### src/rtl/baccarat_ctrl.sv
// Baccarat hand sequencer: pulses card load strobes, applies the
// third-card rules and reports the winner once the hand is complete.
module baccarat_ctrl #(
   parameter int SW = 4
) (
   input  logic          clk,
   input  logic          reset,
   input  logic          step,
   input  logic [SW-1:0] pscore,
   input  logic [SW-1:0] dscore,
   input  logic [SW-1:0] pcard3,
   output logic          load_pcard1,
   output logic          load_pcard2,
   output logic          load_pcard3,
   output logic          load_dcard1,
   output logic          load_dcard2,
   output logic          load_dcard3,
   output logic          player_win,
   output logic          dealer_win,
   output logic          done
);

   typedef enum logic [3:0] {
      S_IDLE,
      S_P1,
      S_D1,
      S_P2,
      S_D2,
      S_EVAL1,
      S_P3,
      S_EVAL2,
      S_D3,
      S_DONE
   } state_t;

   state_t        r_state;
   state_t        w_next;
   logic [SW-1:0] w_v;
   logic          w_natural;
   logic          w_draw;

   always_ff @(posedge clk) begin
      if (!reset) r_state <= S_IDLE;
      else        r_state <= w_next;
   end

   // Face cards and tens carry no points in the banker table.
   assign w_v       = (pcard3 <= SW'(9)) ? pcard3 : '0;
   assign w_natural = (pscore >= SW'(8)) || (dscore >= SW'(8));

   always_comb begin
      w_draw = 1'b0;
      if (dscore <= SW'(2))
         w_draw = 1'b1;
      else if (dscore == SW'(3))
         w_draw = (w_v != SW'(8));
      else if (dscore == SW'(4))
         w_draw = (w_v >= SW'(2)) && (w_v <= SW'(7));
      else if (dscore == SW'(5))
         w_draw = (w_v >= SW'(4)) && (w_v <= SW'(7));
      else if (dscore == SW'(6))
         w_draw = (w_v == SW'(6)) || (w_v == SW'(7));
   end

   always_comb begin
      w_next      = r_state;
      load_pcard1 = 1'b0;
      load_pcard2 = 1'b0;
      load_pcard3 = 1'b0;
      load_dcard1 = 1'b0;
      load_dcard2 = 1'b0;
      load_dcard3 = 1'b0;
      done        = 1'b0;
      player_win  = 1'b0;
      dealer_win  = 1'b0;
      case (r_state)
         S_IDLE: if (step) w_next = S_P1;
         S_P1: begin
            load_pcard1 = 1'b1;
            if (step) w_next = S_D1;
         end
         S_D1: begin
            load_dcard1 = 1'b1;
            if (step) w_next = S_P2;
         end
         S_P2: begin
            load_pcard2 = 1'b1;
            if (step) w_next = S_D2;
         end
         S_D2: begin
            load_dcard2 = 1'b1;
            if (step) w_next = S_EVAL1;
         end
         S_EVAL1: begin
            if (step) begin
               if (w_natural)              w_next = S_DONE;
               else if (pscore <= SW'(5))  w_next = S_P3;
               else if (dscore <= SW'(5))  w_next = S_D3;
               else                        w_next = S_DONE;
            end
         end
         S_P3: begin
            load_pcard3 = 1'b1;
            if (step) w_next = S_EVAL2;
         end
         S_EVAL2: begin
            if (step) w_next = w_draw ? S_D3 : S_DONE;
         end
         S_D3: begin
            load_dcard3 = 1'b1;
            if (step) w_next = S_DONE;
         end
         S_DONE: begin
            done       = 1'b1;
            player_win = (pscore >= dscore);
            dealer_win = (dscore >= pscore);
         end
         default: w_next = S_IDLE;
      endcase
   end

endmodule

### config.mk
export PLATFORM = asap7
export DESIGN_NAME = baccarat_ctrl
export DESIGN_NICKNAME = d
export VERILOG_FILES = /design/src/rtl/baccarat_ctrl.sv
export SDC_FILE = /design/constraint.sdc
export NUM_CORES = 1
export LEC_CHECK = 0
export BUFFER_PORTS_ARGS = -buffer_cell BUFx2_ASAP7_75t_R
export CAP_MARGIN = 20
export CORE_MARGIN = 1
export CORE_UTILIZATION = 30
export CORNER = BC
export CTS_CLUSTER_SIZE = 16
export DETAILED_ROUTE_END_ITERATION = 6
export SLEW_MARGIN = 20
export SYNTH_ARGS = -nofsm -noshare
export SYNTH_HDL_FRONTEND = slang
export SYNTH_SLANG_ARGS = --single-unit
### constraint.sdc
# times in ps, capacitances in fF
create_clock -name clk -period 190 [get_ports clk]
set_clock_uncertainty 5 [all_clocks]
set_input_delay 19 -clock clk [delete_from_list [all_inputs] [get_ports clk]]
set_output_delay 19 -clock clk [all_outputs]
set_load 5 [all_outputs]
### asap7_excerpts/config.mk
# Excerpt of asap7/config.mk
# The design's config.mk overrides what is set with ?=.
export DONT_USE_CELLS          = *x1p*_ASAP7* *xp*_ASAP7*
export DONT_USE_CELLS          += SDF* ICG*
export MIN_ROUTING_LAYER       ?= M2
export MIN_CLK_ROUTING_LAYER   ?= M4
export MAX_ROUTING_LAYER       ?= M7
### asap7_excerpts/tech.lef
# Excerpt of asap7/lef/asap7_tech_1x_201209.lef
LAYER M1
  TYPE ROUTING ;
  DIRECTION VERTICAL ;
  PITCH 0.036 ;
  WIDTH 0.018 ;
END M1
LAYER M2
  TYPE ROUTING ;
  DIRECTION HORIZONTAL ;
  WIDTH 0.018 ;
  PITCH 0.045 0.036 ;
END M2
LAYER M3
  TYPE ROUTING ;
  DIRECTION VERTICAL ;
  PITCH 0.036 ;
  WIDTH 0.018 ;
END M3
LAYER M4
  TYPE ROUTING ;
  DIRECTION HORIZONTAL ;
  PITCH 0.048 ;
  WIDTH 0.024 ;
END M4
LAYER M5
  TYPE ROUTING ;
  DIRECTION VERTICAL ;
  PITCH 0.048 ;
  WIDTH 0.024 ;
END M5
LAYER M6
  TYPE ROUTING ;
  DIRECTION HORIZONTAL ;
  PITCH 0.064 ;
  WIDTH 0.032 ;
END M6
LAYER M7
  TYPE ROUTING ;
  DIRECTION VERTICAL ;
  PITCH 0.064 ;
  WIDTH 0.032 ;
  TYPE ROUTING ;
  DIRECTION VERTICAL ;
END M7
# Excerpt of asap7/lef/asap7sc7p5t_28_R_1x_220121a.lef
SITE asap7sc7p5t
  CLASS CORE ;
  SIZE 0.054 BY 0.270 ;
END asap7sc7p5t
### asap7_excerpts/setRC.tcl
# Excerpt of asap7/setRC.tcl
# kohm/um and fF/um, for estimates until the routed wires are extracted.
set_layer_rc -layer M2 -resistance 4.62311E-02 -capacitance 1.84542E-01
set_layer_rc -layer M3 -resistance 3.63251E-02 -capacitance 1.53955E-01
set_layer_rc -layer M4 -resistance 2.03083E-02 -capacitance 1.89434E-01
set_layer_rc -layer M5 -resistance 1.93005E-02 -capacitance 1.71593E-01
set_layer_rc -layer M6 -resistance 1.18619E-02 -capacitance 1.76146E-01
set_layer_rc -layer M7 -resistance 1.25311E-02 -capacitance 1.47030E-01
set_wire_rc -signal -resistance 3.23151E-02 -capacitance 1.73323E-01
set_wire_rc -clock -resistance 5.13971E-02 -capacitance 1.44549E-01
### asap7_excerpts/cells.lib
/* Parts of the Liberty data used for synthesis and timing (excerpt, values as in the source).
   Cells: for some kinds of gate, the type with the most total area after synthesis (run 1). It also
   covers part of the worst setup path after layout (run 1). Some of that path's arcs have their
   delay table, with only the index points near the path's slews and loads. Of an arc's conditions,
   only those that set its delay on the path are kept. All files have the units and conditions of
   the first. Everything else is left out. */
/* asap7/lib/NLDM/asap7sc7p5t_INVBUF_RVT_FF_nldm_220122.lib.gz */
library (asap7sc7p5t_INVBUF_RVT_FF_nldm_211120) {
  delay_model : table_lookup;
  capacitive_load_unit (1,ff);
  leakage_power_unit : "1pW";
  time_unit : "1ps";
  voltage_unit : "1V";
  nom_temperature : 0;
  nom_voltage : 0.77;
  operating_conditions (PVT_0P77V_0C) {
    process : 1;
    temperature : 0;
    voltage : 0.77;
  }
  lu_table_template (delay_template_7x7_x1) {
    variable_1 : input_net_transition;
    variable_2 : total_output_net_capacitance;
  }
  cell (BUFx2_ASAP7_75t_R) {
    area : 0.0729;
    pin (Y) {
      direction : output;
      function : "A";
      timing () {
        related_pin : "A";
        timing_sense : positive_unate;
        timing_type : combinational;
        cell_rise (delay_template_7x7_x1) {
          index_1 ("5, 10, 20");
          index_2 ("2.88, 5.76");
          values ( \
            "15.1458, 19.2469", \
            "16.6819, 20.7855", \
            "19.4002, 23.4934" \
          );
        }
      }
    }
    pin (A) {
      direction : input;
      capacitance : 0.577042;
    }
  }
  cell (BUFx6f_ASAP7_75t_R) {
    area : 0.1458;
    leakage_power () {
      value : 260.93;
    }
    pin (Y) {
      direction : output;
      function : "A";
    }
    pin (A) {
      direction : input;
      capacitance : 1.33316;
    }
  }
  cell (INVx3_ASAP7_75t_R) {
    area : 0.0729;
    pin (Y) {
      direction : output;
      function : "!A";
      timing () {
        related_pin : "A";
        timing_sense : negative_unate;
        timing_type : combinational;
        cell_rise (delay_template_7x7_x1) {
          index_1 ("20, 40");
          index_2 ("1.44, 2.88");
          values ( \
            "7.22276, 9.47072", \
            "9.57215, 12.661" \
          );
        }
      }
    }
    pin (A) {
      direction : input;
      capacitance : 1.95945;
    }
  }
}
/* asap7/lib/NLDM/asap7sc7p5t_OA_RVT_FF_nldm_211120.lib.gz */
library (asap7sc7p5t_OA_RVT_FF_nldm_211120) {
  lu_table_template (delay_template_7x7_x1) {
    variable_1 : input_net_transition;
    variable_2 : total_output_net_capacitance;
  }
  cell (OA21x2_ASAP7_75t_R) {
    area : 0.10206;
    leakage_power () {
      value : 118.393;
    }
    pin (Y) {
      direction : output;
      function : "(A1 * B) + (A2 * B)";
    }
    pin (A1) {
      direction : input;
      capacitance : 0.618357;
    }
    pin (A2) {
      direction : input;
      capacitance : 0.64849;
    }
    pin (B) {
      direction : input;
      capacitance : 0.636321;
    }
  }
  cell (OAI21x1_ASAP7_75t_R) {
    area : 0.11664;
    pin (Y) {
      direction : output;
      function : "(!A1 * !A2) + (!B)";
      timing () {
        related_pin : "B";
        timing_sense : negative_unate;
        timing_type : combinational;
        when : "(!A1 * A2)";
        cell_fall (delay_template_7x7_x1) {
          index_1 ("10, 20, 40, 80");
          index_2 ("1.44, 2.88");
          values ( \
            "9.36725, 12.2977", \
            "11.7389, 15.2334", \
            "14.8063, 19.3571", \
            "18.5703, 24.6103" \
          );
        }
      }
    }
    pin (A1) {
      direction : input;
      capacitance : 1.23921;
    }
    pin (A2) {
      direction : input;
      capacitance : 1.07892;
    }
    pin (B) {
      direction : input;
      capacitance : 1.37889;
    }
  }
}
/* asap7/lib/NLDM/asap7sc7p5t_SIMPLE_RVT_FF_nldm_211120.lib.gz */
library (asap7sc7p5t_SIMPLE_RVT_FF_nldm_250407) {
  lu_table_template (delay_template_7x7) {
    variable_1 : input_net_transition;
    variable_2 : total_output_net_capacitance;
  }
  cell (AND2x2_ASAP7_75t_R) {
    area : 0.08748;
    pin (Y) {
      direction : output;
      function : "(A * B)";
      timing () {
        related_pin : "B";
        timing_sense : positive_unate;
        timing_type : combinational;
        cell_rise (delay_template_7x7) {
          index_1 ("5, 10");
          index_2 ("2.88, 5.76");
          values ( \
            "17.064, 21.3821", \
            "18.5079, 22.8394" \
          );
        }
      }
    }
    pin (A) {
      direction : input;
      capacitance : 0.565527;
    }
    pin (B) {
      direction : input;
      capacitance : 0.577011;
    }
  }
  cell (AND3x1_ASAP7_75t_R) {
    area : 0.08748;
    cell_leakage_power : 64.4823;
    leakage_power () {
      value : 64.4823;
    }
    pin (Y) {
      direction : output;
      function : "(A * B * C)";
      timing () {
        related_pin : "C";
        timing_sense : positive_unate;
        timing_type : combinational;
        cell_rise (delay_template_7x7) {
          index_1 ("5, 10, 20");
          index_2 ("2.88, 5.76, 11.52");
          values ( \
            "24.1915, 32.1907, 47.435", \
            "24.8589, 32.8505, 48.1122", \
            "26.0782, 34.0846, 49.3432" \
          );
        }
      }
    }
    pin (A) {
      direction : input;
      capacitance : 0.653322;
    }
    pin (B) {
      direction : input;
      capacitance : 0.612447;
    }
    pin (C) {
      direction : input;
      capacitance : 0.645417;
    }
  }
  cell (NOR2x2_ASAP7_75t_R) {
    area : 0.1458;
    pin (Y) {
      direction : output;
      function : "(!A * !B)";
      timing () {
        related_pin : "B";
        timing_sense : negative_unate;
        timing_type : combinational;
        cell_rise (delay_template_7x7) {
          index_1 ("10, 20, 40");
          index_2 ("1.44, 2.88");
          values ( \
            "7.48035, 9.57951", \
            "9.25752, 12.0381", \
            "11.6423, 15.2468" \
          );
        }
      }
    }
    pin (A) {
      direction : input;
      capacitance : 2.10831;
    }
    pin (B) {
      direction : input;
      capacitance : 2.22658;
    }
  }
}
/* asap7/lib/NLDM/asap7sc7p5t_SEQ_RVT_FF_nldm_220123.lib */
library (asap7sc7p5t_SEQ_RVT_FF_nldm_220123) {
  lu_table_template (delay_template_7x7) {
    variable_1 : input_net_transition;
    variable_2 : total_output_net_capacitance;
  }
  cell (DFFHQNx1_ASAP7_75t_R) {
    area : 0.2916;
    leakage_power () {
      value : 150.698;
    }
    pin (QN) {
      direction : output;
      function : "IQN";
      timing () {
        related_pin : "CLK";
        timing_sense : non_unate;
        timing_type : rising_edge;
        cell_fall (delay_template_7x7) {
          index_1 ("5, 10");
          index_2 ("0.72, 1.44, 2.88");
          values ( \
            "32.221, 35.789, 41.5655", \
            "33.746, 37.3171, 43.095" \
          );
        }
      }
    }
    pin (CLK) {
      direction : input;
      capacitance : 0.52201;
    }
    pin (D) {
      direction : input;
      capacitance : 0.62135;
    }
    ff (IQN,IQNN) {
      clocked_on : "CLK";
      next_state : "!D";
    }
  }
}
Use of the excerpt's cells after synthesis (run 1)
- cells by type (cell ; count ; area of all instances (µm²)):
    DFFHQNx1 ; 4 ; 1.166
    AND3x1 ; 9 ; 0.787
    BUFx6f ; 4 ; 0.583
    OA21x2 ; 5 ; 0.510
    AND2x2 ; 5 ; 0.437
    NOR2x2 ; 1 ; 0.146
    OAI21x1 ; 1 ; 0.117
    INVx3 ; 1 ; 0.073
    types not in the excerpt (19) ; 40 ; 3.835
    all cells ; 70 ; 7.654

Slew, load and delay along the final worst setup path (run 1)
With extracted wires. A load is pins plus wire; the timer also models wire resistance, so a delay can differ from the table's value at that load.
- path kind: register to output
- clock arrival at the launching flip-flop: 25.7 ps
- arc by arc (cell ; arc ; edges ; wire delay to the input (ps) ; input transition (ps) ; fanout ; output load (fF) ; cell delay (ps)):
    DFFHQNx1 ; CLK to QN ; rise to fall ; 0.0 ; 8.0 ; 2 ; 2.83 ; 42.2
    INVx3 ; A to Y ; fall to rise ; 0.2 ; 24.8 ; 2 ; 1.35 ; 7.6
    AND2x2 ; B to Y ; rise to rise ; 0.1 ; 8.7 ; 4 ; 3.00 ; 18.3
    AND3x1 ; C to Y ; rise to rise ; 0.1 ; 13.1 ; 3 ; 2.92 ; 25.2
    OAI21x1 ; B to Y ; rise to fall ; 0.2 ; 22.7 ; 1 ; 2.30 ; 14.3
    NOR2x2 ; B to Y ; fall to rise ; 0.2 ; 17.9 ; 1 ; 0.69 ; 7.5
    BUFx2 ; A to Y ; rise to rise ; 0.1 ; 9.4 ; 1 ; 5.17 ; 19.5
- arrival: 161.6 ps
- required time: 166.0 ps
- slack: 4.4 ps

==> results of run 1 <==
[report_power, final]
part | total, mW | switching (mW) | internal (mW)
sequential | 0.0363 | 0.00236 | 0.0340
clock | 0.0342 | 0.0134 | 0.0208
combinational | 0.0430 | 0.0225 | 0.0205
total | 0.113 | 0.0382 | 0.0753
[layout make-up]
class                      count  area (um^2)
clock buffer                   3        0.219
fill                         143         14.1
inverter                      13        0.612
multi-input combinational     49         5.29
sequential                     4         1.18
tap                           36         1.05
timing repair buffer          26         1.94
[cell families after synthesis]
group,share of synthesized area (%)
flip-flops,15.2
AO/OA/AOI/OAI,30.7
adder cells (fa/ha/maj),3.43
buffers and inverters,15.6
AND/OR/NAND/NOR,35.0
[synth_stat cells]
library cell	n
OAI22x1	1
OR3x1	3
AO221x1	1
NAND3x1	1
AO21x2	1
INVx1	11
DFFHQNx1	4
OA211x2	3
MAJx2	2
AND2x2	5
OR2x2	1
AOI21x1	2
BUFx6f	4
AND3x1	9
AND4x1	3
NOR2x2	1
AND4x2	2
AO32x1	1
AO21x1	1
AOI211x1	1
OA31x2	1
OA21x2	5
AOI22x1	1
NOR2x1	3
OAI21x1	1
INVx3	1
INVx2	1
[worst max-delay path: stages (launching register included)]
cell	delay [ps]
DFFHQNx1	42
INVx3	8
AND2x2	18
AND3x1	25
OAI21x1	14
NOR2x2	8
BUFx2	20
[metal layers]
metal  share of wire [%]  up-vias
M5                    14        0
M2                    35      363
M3                    45       39
M4                   4.2       22
M7                     0        -
M1                     -      298
M6                     0        0
[path summary, 6_finish.rpt]
check	to	slack, ps	cells after the start
worst min register to register	r_state[2]	64	3
worst min-delay path	r_state[2]	4	2
worst max register to register	r_state[0]	43	4
worst max-delay path	player_win	4	6
[layout by cell type, fill, tap and decap left out]
master	instances
DFFHQNx2	1
DFFHQNx1	3
OA211x2	3
AO221x1	1
OR3x1	3
AOI21x1	2
AO21x1	1
INVx1	11
OR2x2	1
OAI21x1	1
OA31x2	1
AND2x2	5
NOR2x1	3
AND4x1	3
BUFx3	3
BUFx2	26
INVx2	1
AOI211x1	1
AND4x2	2
OA21x2	5
NOR2x2	1
AND3x1	9
MAJx2	2
NAND3x1	1
AO32x1	1
INVx3	1
AO21x2	1
AOI22x1	1
OAI22x1	1
[stage by stage]
stage | util [%] | hold slack (ps) | instance area, um^2 | instances
after global routing | 42.2 | 4.30 | 10.3 | 131
final | 42.2 | 4.40 | 10.3 | 131
after CTS | 42.1 | 4.49 | 10.3 | 131
after floorplan | - | 14.2 | 7.65 | 70
after detailed placement | 41.2 | 32.1 | 10.1 | 128
after global placement | 41.2 | 32.6 | 10.1 | 128
[repair_timing]
action	in CTS	in global routing
endpoints found under the setup margin	0	3
gates resized for setup	0	1
hold buffers	0	0
==> results.cfg, run 1 <==
[synth]
ys_seq_elements = 4
synth_top_cell_by_area = DFFHQNx1
syn_area_per_cell_um2 = 0.109
synth_warnings = 1
synth_area_leaders = DFFHQNx1, AND3x1, BUFx6f
synth_fp_nets = 85
synth_cell_types = 27
ys_seq_area_share_pct = 15.2
synth_cells = 70
syn-cell-area_um2 = 7.65
netlist.area_leader.share_pct = 15.2

[routing]
wire_per_inst_um = 1.28
drt_iter0_markers = 24
drtAntennaViolNets = 0
dr_wl_m3_um = 76
vias = 722
wl_m2_um = 59
wl_um = 168
avgViaCountPerCell = 5.51
drc_errors = 0
firstDrtPassIters = 2
m4_length_um = 7

[sta]
period_needed_ps = 186
slew_violations = 0
slew_headroom_pct = 87.8
finalSetupTns_ps = 0
setup_viol = 0
grt_setup_unrepaired = no
worst_slack_ps = 4.40
finalHoldViolCount = 0
fmax_ghz = 5.39
worstMarginPinSlew_ps = 39.2
fin_crit_sh_pct = 97.7

[critical_path]
start_kind = flip-flop
crit_path_end_kind = output port
critPathRequiredTime_ps = 166
worstSetupStartpoint = r_state[0]
crit_type = flip-flop to output port
crit_arrival_ps = 162
r2r-start = r_state[1]
cp_max_fo = 4

[floorplan]
die-width_um = 7.05
die_area_um2 = 49.7
io_pins = 24
start_util_pct = 31.4
rows = 18
core-area_um2 = 24.4
die_height_um = 7.05

[cells_and_area]
reg.largest.list = r_state (4)
area_growth_pct = 34.5
drive_gt1_share_pct = 55.8
largest_reg_flops = 4
n_antenna_cell = 0
largest-register = r_state
nNetsFinal = 112

[cts]
cts_sinks = 4
path_clk_slew_ps = 8
cts_root_buffer = BUFx2
clock_latency_ps = 26
cts_tree = built
cts_setup_buffers = 0
clockBufferDepth = 2
cts_buffers = 3
h-tree-depth = 1

[pwr]
ir_drop_uv = 4670
power_uw = 113
powerDensity_mw_per_mm2 = 11000
p_leak_nw = 6.37

[global_route]
overflow = 0
grt_pass1_wl_um = 278
use_m4_pct = 0.668
use_m3_pct = 7.78
grt_max_degree = 11
use_m2_pct = 8.37
grt_usage_pct = 4.25
busiest_layer = M2
grt_pass1_vias = 767

[place]
gp_congestion = 0.462
portBuffers = 23
dpl.hpwl_um = 146
place_ws_ps = 29.7

[flow_run]
max-cap-violations = 0

[worst_hold_path]
hold_start = reset
hold_class = primary input to flip-flop

[run_status]
status = complete, no violations
No activity file was read; power rests on OpenSTA's default activity.
==> run 2: changes to the inputs <==
--- a/config.mk
+++ b/config.mk
@@ -12,6 +12,7 @@
 export CORNER = BC
 export CTS_CLUSTER_SIZE = 16
 export DETAILED_ROUTE_END_ITERATION = 6
+export HOLD_SLACK_MARGIN = 12.0
 export SLEW_MARGIN = 20
 export SYNTH_ARGS = -nofsm -noshare
 export SYNTH_HDL_FRONTEND = slang
==> run 2 against run 1 <==
  * Via count grew 0.55%
  * Clock power is essentially flat
  * Critical path depth is the same
  * Core utilization grew 0.30 points
  * Sequential power is essentially flat
  * Non-clock buffer count grew 1
  * Register-to-register slack is essentially flat
  * Power grew 0.39%
  * Die area is the same
==> results.cfg, run 2 (synthesis results as in run 1) <==
[sta]
worstMarginPinSlew_ps = 39.2
period_needed_ps = 186
fmax_ghz = 5.39
slew_violations = 0
slew_headroom_pct = 87.8
whs_ps = 15.7
fin_crit_sh_pct = 97.7
grt_setup_unrepaired = no
finalSetupTns_ps = 0
setup_viol = 0
finalHoldViolCount = 0

[cells_and_area]
layout_commonest_cell = BUFx2
final-seq-area_um2 = 1.18
n_antenna_cell = 0
area_growth_pct = 35.4
largest_reg_flops = 4
final_cell_mix = BUFx2, INVx1, AND3x1
largest-register = r_state
multi_input_area_um2 = 5.29
reg.largest.list = r_state (4)
nFillCells = 141
nNetsFinal = 113
drive_gt1_share_pct = 56.3
finalInstanceArea_um2 = 10.4

[routing]
drt_iter0_markers = 18
dr_wl_m3_um = 77
m4_length_um = 7
wl_m2_um = 59
drtAntennaViolNets = 0
wl_um = 168
firstDrtPassIters = 2
drc_errors = 0
avgViaCountPerCell = 5.50
wire_per_inst_um = 1.27
vias = 726

[cts]
cts_buffers = 3
clockBufferDepth = 2
path_clk_slew_ps = 8
h-tree-depth = 1
clock_latency_ps = 26
cts_root_buffer = BUFx2
cts_sinks = 4
cts_tree = built

[global_route]
busiest_layer = M2
use_m2_pct = 8.45
use_m3_pct = 7.91
use_m4_pct = 0.668
grt_pass1_wl_um = 279
overflow = 0
grt_usage_pct = 4.26
grt_max_degree = 11
grt_pass1_vias = 773

[worst_hold_path]
hold_start = step
hold_class = primary input to flip-flop

[critical_path]
critPathRequiredTime_ps = 166
crit_path_end_kind = output port
cp_max_fo = 4
r2r-start = r_state[1]
worstSetupStartpoint = r_state[0]
crit_type = flip-flop to output port
crit_arrival_ps = 162
start_kind = flip-flop

[flow_run]
max-cap-violations = 0

[pwr]
powerDensity_mw_per_mm2 = 11000
ir_drop_uv = 4730
p_leak_nw = 6.41

[floorplan]
core-area_um2 = 24.4
die-width_um = 7.05
die_height_um = 7.05
rows = 18
start_util_pct = 31.4
io_pins = 24
die_area_um2 = 49.7

[place]
gp_congestion = 0.462
dpl.hpwl_um = 146
dpl_cell_area_um2 = 10.1
portBuffers = 23

[run_status]
status = complete, no violations
## run 2: cell types whose count changed in the layout (fill, tap and decap cells not counted), sizes merged
cell / change
BUF: +1
## run 2: layout make-up
cell class	instances	area share, %
clock buffers	3	2.11
inverters	13	5.91
multi-input cells	49	51.1
flip-flops and latches	4	11.4
well taps	36	10.1
repair buffers	27	19.4
## run 2: worst paths after layout
kind / to / slack, ps / depth (start not counted)
worst max-delay path: player_win / 4 / 6
worst min-delay path: r_state[2] / 16 / 3
worst max register to register: r_state[0] / 43 / 4
worst min register to register: r_state[2] / 64 / 3
## run 2: repair_timing
item | CTS | global route
hold buffers | 1 | 0
hold endpoints to repair | 4 | 0
gates resized for setup | 0 | 1
endpoints found under the setup margin | 0 | 3
setup buffers | 0 | 0
## run 2: stage by stage
step                      setup WS [ps]  total power [mW]  utilization [%]  instances
after floorplan                    30.1            0.0678                -         70
after global placement             28.7            0.0796             41.2        128
after detailed placement           29.7            0.0798             41.2        128
after CTS                          2.13             0.114             42.4        132
after global routing             0.0479             0.118             42.5        132
final                              4.34             0.114             42.5        132
## run 2: critical path: stages (launching register included)
cell and delay [ps]:
DFFHQNx1 42, INVx3 8, AND2x2 18, AND3x1 25
OAI21x1 14, NOR2x2 8, BUFx2 20
## run 2: power breakdown
group	leakage (nW)	switching, mW	total (mW)	internal (mW)
clock network	0.130	0.0134	0.0342	0.0208
logic	5.59	0.0226	0.0434	0.0209
registers	0.695	0.00236	0.0363	0.0340
total	6.41	0.0383	0.114	0.0756
## run 2: metal layers
| layer | part of all wire (%) | up-vias |
|---|---|---|
| M1 | - | 300 |
| M2 | 35 | 365 |
| M3 | 46 | 39 |
| M4 | 4.2 | 22 |
| M5 | 13 | 0 |
| M6 | 0 | 0 |
| M7 | 0 | - |
==> run 3: changes to the inputs <==
--- a/config.mk
+++ b/config.mk
@@ -5,14 +5,17 @@
 export SDC_FILE = /design/constraint.sdc
 export NUM_CORES = 1
 export LEC_CHECK = 0
+export ABC_AREA = 1
 export BUFFER_PORTS_ARGS = -buffer_cell BUFx2_ASAP7_75t_R
 export CAP_MARGIN = 20
+export CORE_ASPECT_RATIO = 0.6
 export CORE_MARGIN = 1
 export CORE_UTILIZATION = 30
 export CORNER = BC
 export CTS_CLUSTER_SIZE = 16
 export DETAILED_ROUTE_END_ITERATION = 6
 export HOLD_SLACK_MARGIN = 12.0
+export RECOVER_POWER = 100
 export SLEW_MARGIN = 20
 export SYNTH_ARGS = -nofsm -noshare
 export SYNTH_HDL_FRONTEND = slang
==> run 3 against run 2 <==
  * Flip-flop and latch count unchanged
  * Global-route usage shrank 0.11 points
  * Highest routed layer unchanged
  * Register-to-register slack got worse by 21 ps
  * Setup slack better by 0.65 ps
  * Critical path depth fell by 1
  * Via count increased by 5.6%
  * Non-clock buffer count is 2 lower
  * Power is 30% higher
  * First-iteration DRC count shrank 94%
==> results.cfg, run 3 <==
[run_status]
status = complete, no violations

[global_route]
grt_pass1_wl_um = 313
grt_usage_pct = 4.16
overflow = 0
grt_pass1_vias = 767
grt_max_degree = 6

[place]
dpl.hpwl_um = 166
portBuffers = 23
gp_congestion = 0.512

[cells_and_area]
drive_gt1_share_pct = 37.0
reg.largest.list = r_state (4)
largest-register = r_state
layout_commonest_cell = BUFx2
final_cell_mix = BUFx2, INVx1, NAND2x1
nNetsFinal = 136
finalCoreUtilization_pct = 42.0
largest_reg_flops = 4
area_growth_pct = 31.1
n_antenna_cell = 0

[synth]
ys_seq_area_share_pct = 12.7
synth-main-ff-cell = DFFHQNx1
syn_area_per_cell_um2 = 0.0998
synth_cell_types = 22
async_flop_share_pct = 0
synth_cells = 92
synth_area_leaders = NAND2x1, DFFHQNx1, AOI21x1
syn-cell-area_um2 = 9.19
yosysMostFrequentCell = INVx1
synth_fp_nets = 107
synth_top_cell_by_area = NAND2x1
synth_common_cells = INVx1, NAND2x1, AOI21x1, OAI21x1, NOR2x1
ys_seq_elements = 4
netlist.area_leader.share_pct = 15.2
synth_warnings = 1

[cts]
cts_setup_buffers = 0
cts_sinks = 4
clockBufferDepth = 2
h-tree-depth = 1
cts_buffers = 3
clock_latency_ps = 25
path_clk_slew_ps = 7
cts_root_buffer = BUFx2
cts_tree = built

[critical_path]
critPathSlowestCell = DFFHQNx1
critPathRequiredTime_ps = 166
start_kind = flip-flop
cpPeakStageDelay_ps = 51
cp_common_cell = INVx1
crit_type = flip-flop to output port
cp_top_family = flip-flops
crit_arrival_ps = 161
crit_path_end_kind = output port
path_buf_inv = 3
cp_max_fo = 4
path_cells = INVx1 -> NAND2x1 -> OR2x2 -> INVx1 -> BUFx2

[routing]
wl_um = 177
firstDrtPassIters = 2
wire_per_inst_um = 1.19
drc_errors = 0
drtAntennaViolNets = 0
drt_iter0_markers = 1
avgViaCountPerCell = 5.15
vias = 767

[floorplan]
die-width_um = 9.14
core-area_um2 = 28.6
die_height_um = 6.29
start_util_pct = 32.1
rows = 15
io_pins = 24
die_area_um2 = 57.5

[sta]
finalSetupTns_ps = 0
slew_violations = 0
fin_crit_sh_pct = 97.4
fmax_ghz = 5.41
whs_ps = 13.7
grt_setup_unrepaired = no
finalHoldViolCount = 0
slew_headroom_pct = 83.6
worstMarginPinSlew_ps = 52.4
setup_viol = 0
period_needed_ps = 185

[pwr]
power_uw = 148
powerDensity_mw_per_mm2 = 12300
ir_drop_uv = 2540
p_leak_nw = 7.31

[worst_hold_path]
hold_class = primary input to flip-flop

[flow_run]
max-cap-violations = 0
-- run 3: cell types whose count changed in the layout (fill, tap and decap cells not counted), sizes merged, moves of 5 or more --
cell	previous run	this run
AOI21	2	10
AND3	9	2
INV	13	23
AND4	5	0
NAND2	0	18
OAI21	1	10
NOR2	4	9
-- run 3: final cells by class --
type | instances | area (um^2)
sequential | 4 | 1.18
tap | 30 | 0.875
fill | 165 | 16.6
inverter | 23 | 1.12
clock buffer | 3 | 0.219
timing repair buffer | 25 | 1.82
multi-input combinational | 64 | 6.82
-- run 3: per-layer routing --
| metal | wire, um | track usage, % | vias to the layer above | part of all wire [%] |
|---|---|---|---|---|
| M7 | 0 | 0 | - | 0 |
| M6 | 0 | 0 | 0 | 0 |
| M5 | 11 | 1.93 | 0 | 6.2 |
| M4 | 23 | 2.35 | 15 | 13 |
| M3 | 59 | 5.76 | 50 | 33 |
| M2 | 82 | 10.6 | 363 | 46 |
| M1 | - | - | 339 | - |
-- run 3: through the flow --
step                cells  setup WS (ps)  area (um^2)
finish                149           4.99         12.0
detailed placement    145           20.8         11.8
global placement      145           23.5         11.8
floorplan              92           18.9         9.19
global route          149          0.262         12.0
CTS                   149           4.18         12.0
-- run 3: timing repair --
item | 4_1_cts | 5_1_grt
endpoints found under the hold margin | 3 | 0
hold buffers | 1 | 0
setup endpoints to repair | 0 | 1
resized for setup | 0 | 1
-- run 3: path summary, 6_finish.rpt --
kind	start	endpoint	slack, ps	cells past startpoint
setup reg to reg	r_state[0]	r_state[2]	21	6
hold / removal	reset	r_state[0]	14	4
hold reg to reg	r_state[0]	r_state[0]	59	3
setup / recovery	r_state[2]	load_pcard3	5	5
-- run 3: worst register-to-register path: cells and delay by family (launching register included) --
family                 cells  stage delay [ps]
DFF                        1               55
AOI/OAI and AO/OA          3               55
and+or+nand+nor            2               30
buffers and inverters      1               12
-- run 3: cells by family (layout without fill, tap and decap cells) --
kind of cell / after synthesis / after routing / share of synthesized area [%]
XOR/XNOR: 1 / 1 / 1.75
AND/OR/NAND/NOR: 37 / 37 / 39.2
adder cells (fa/ha/maj): 1 / 1 / 1.43
AO/OA/AOI/OAI: 25 / 25 / 31.9
buffers and inverters: 24 / 51 / 13.0
flip-flops: 4 / 4 / 12.7
-- run 3: power breakdown --
| part | switching, mW | internal (mW) |
|---|---|---|
| clock network | 0.0131 | 0.0208 |
| registers | 0.00550 | 0.0358 |
| logic | 0.0452 | 0.0275 |
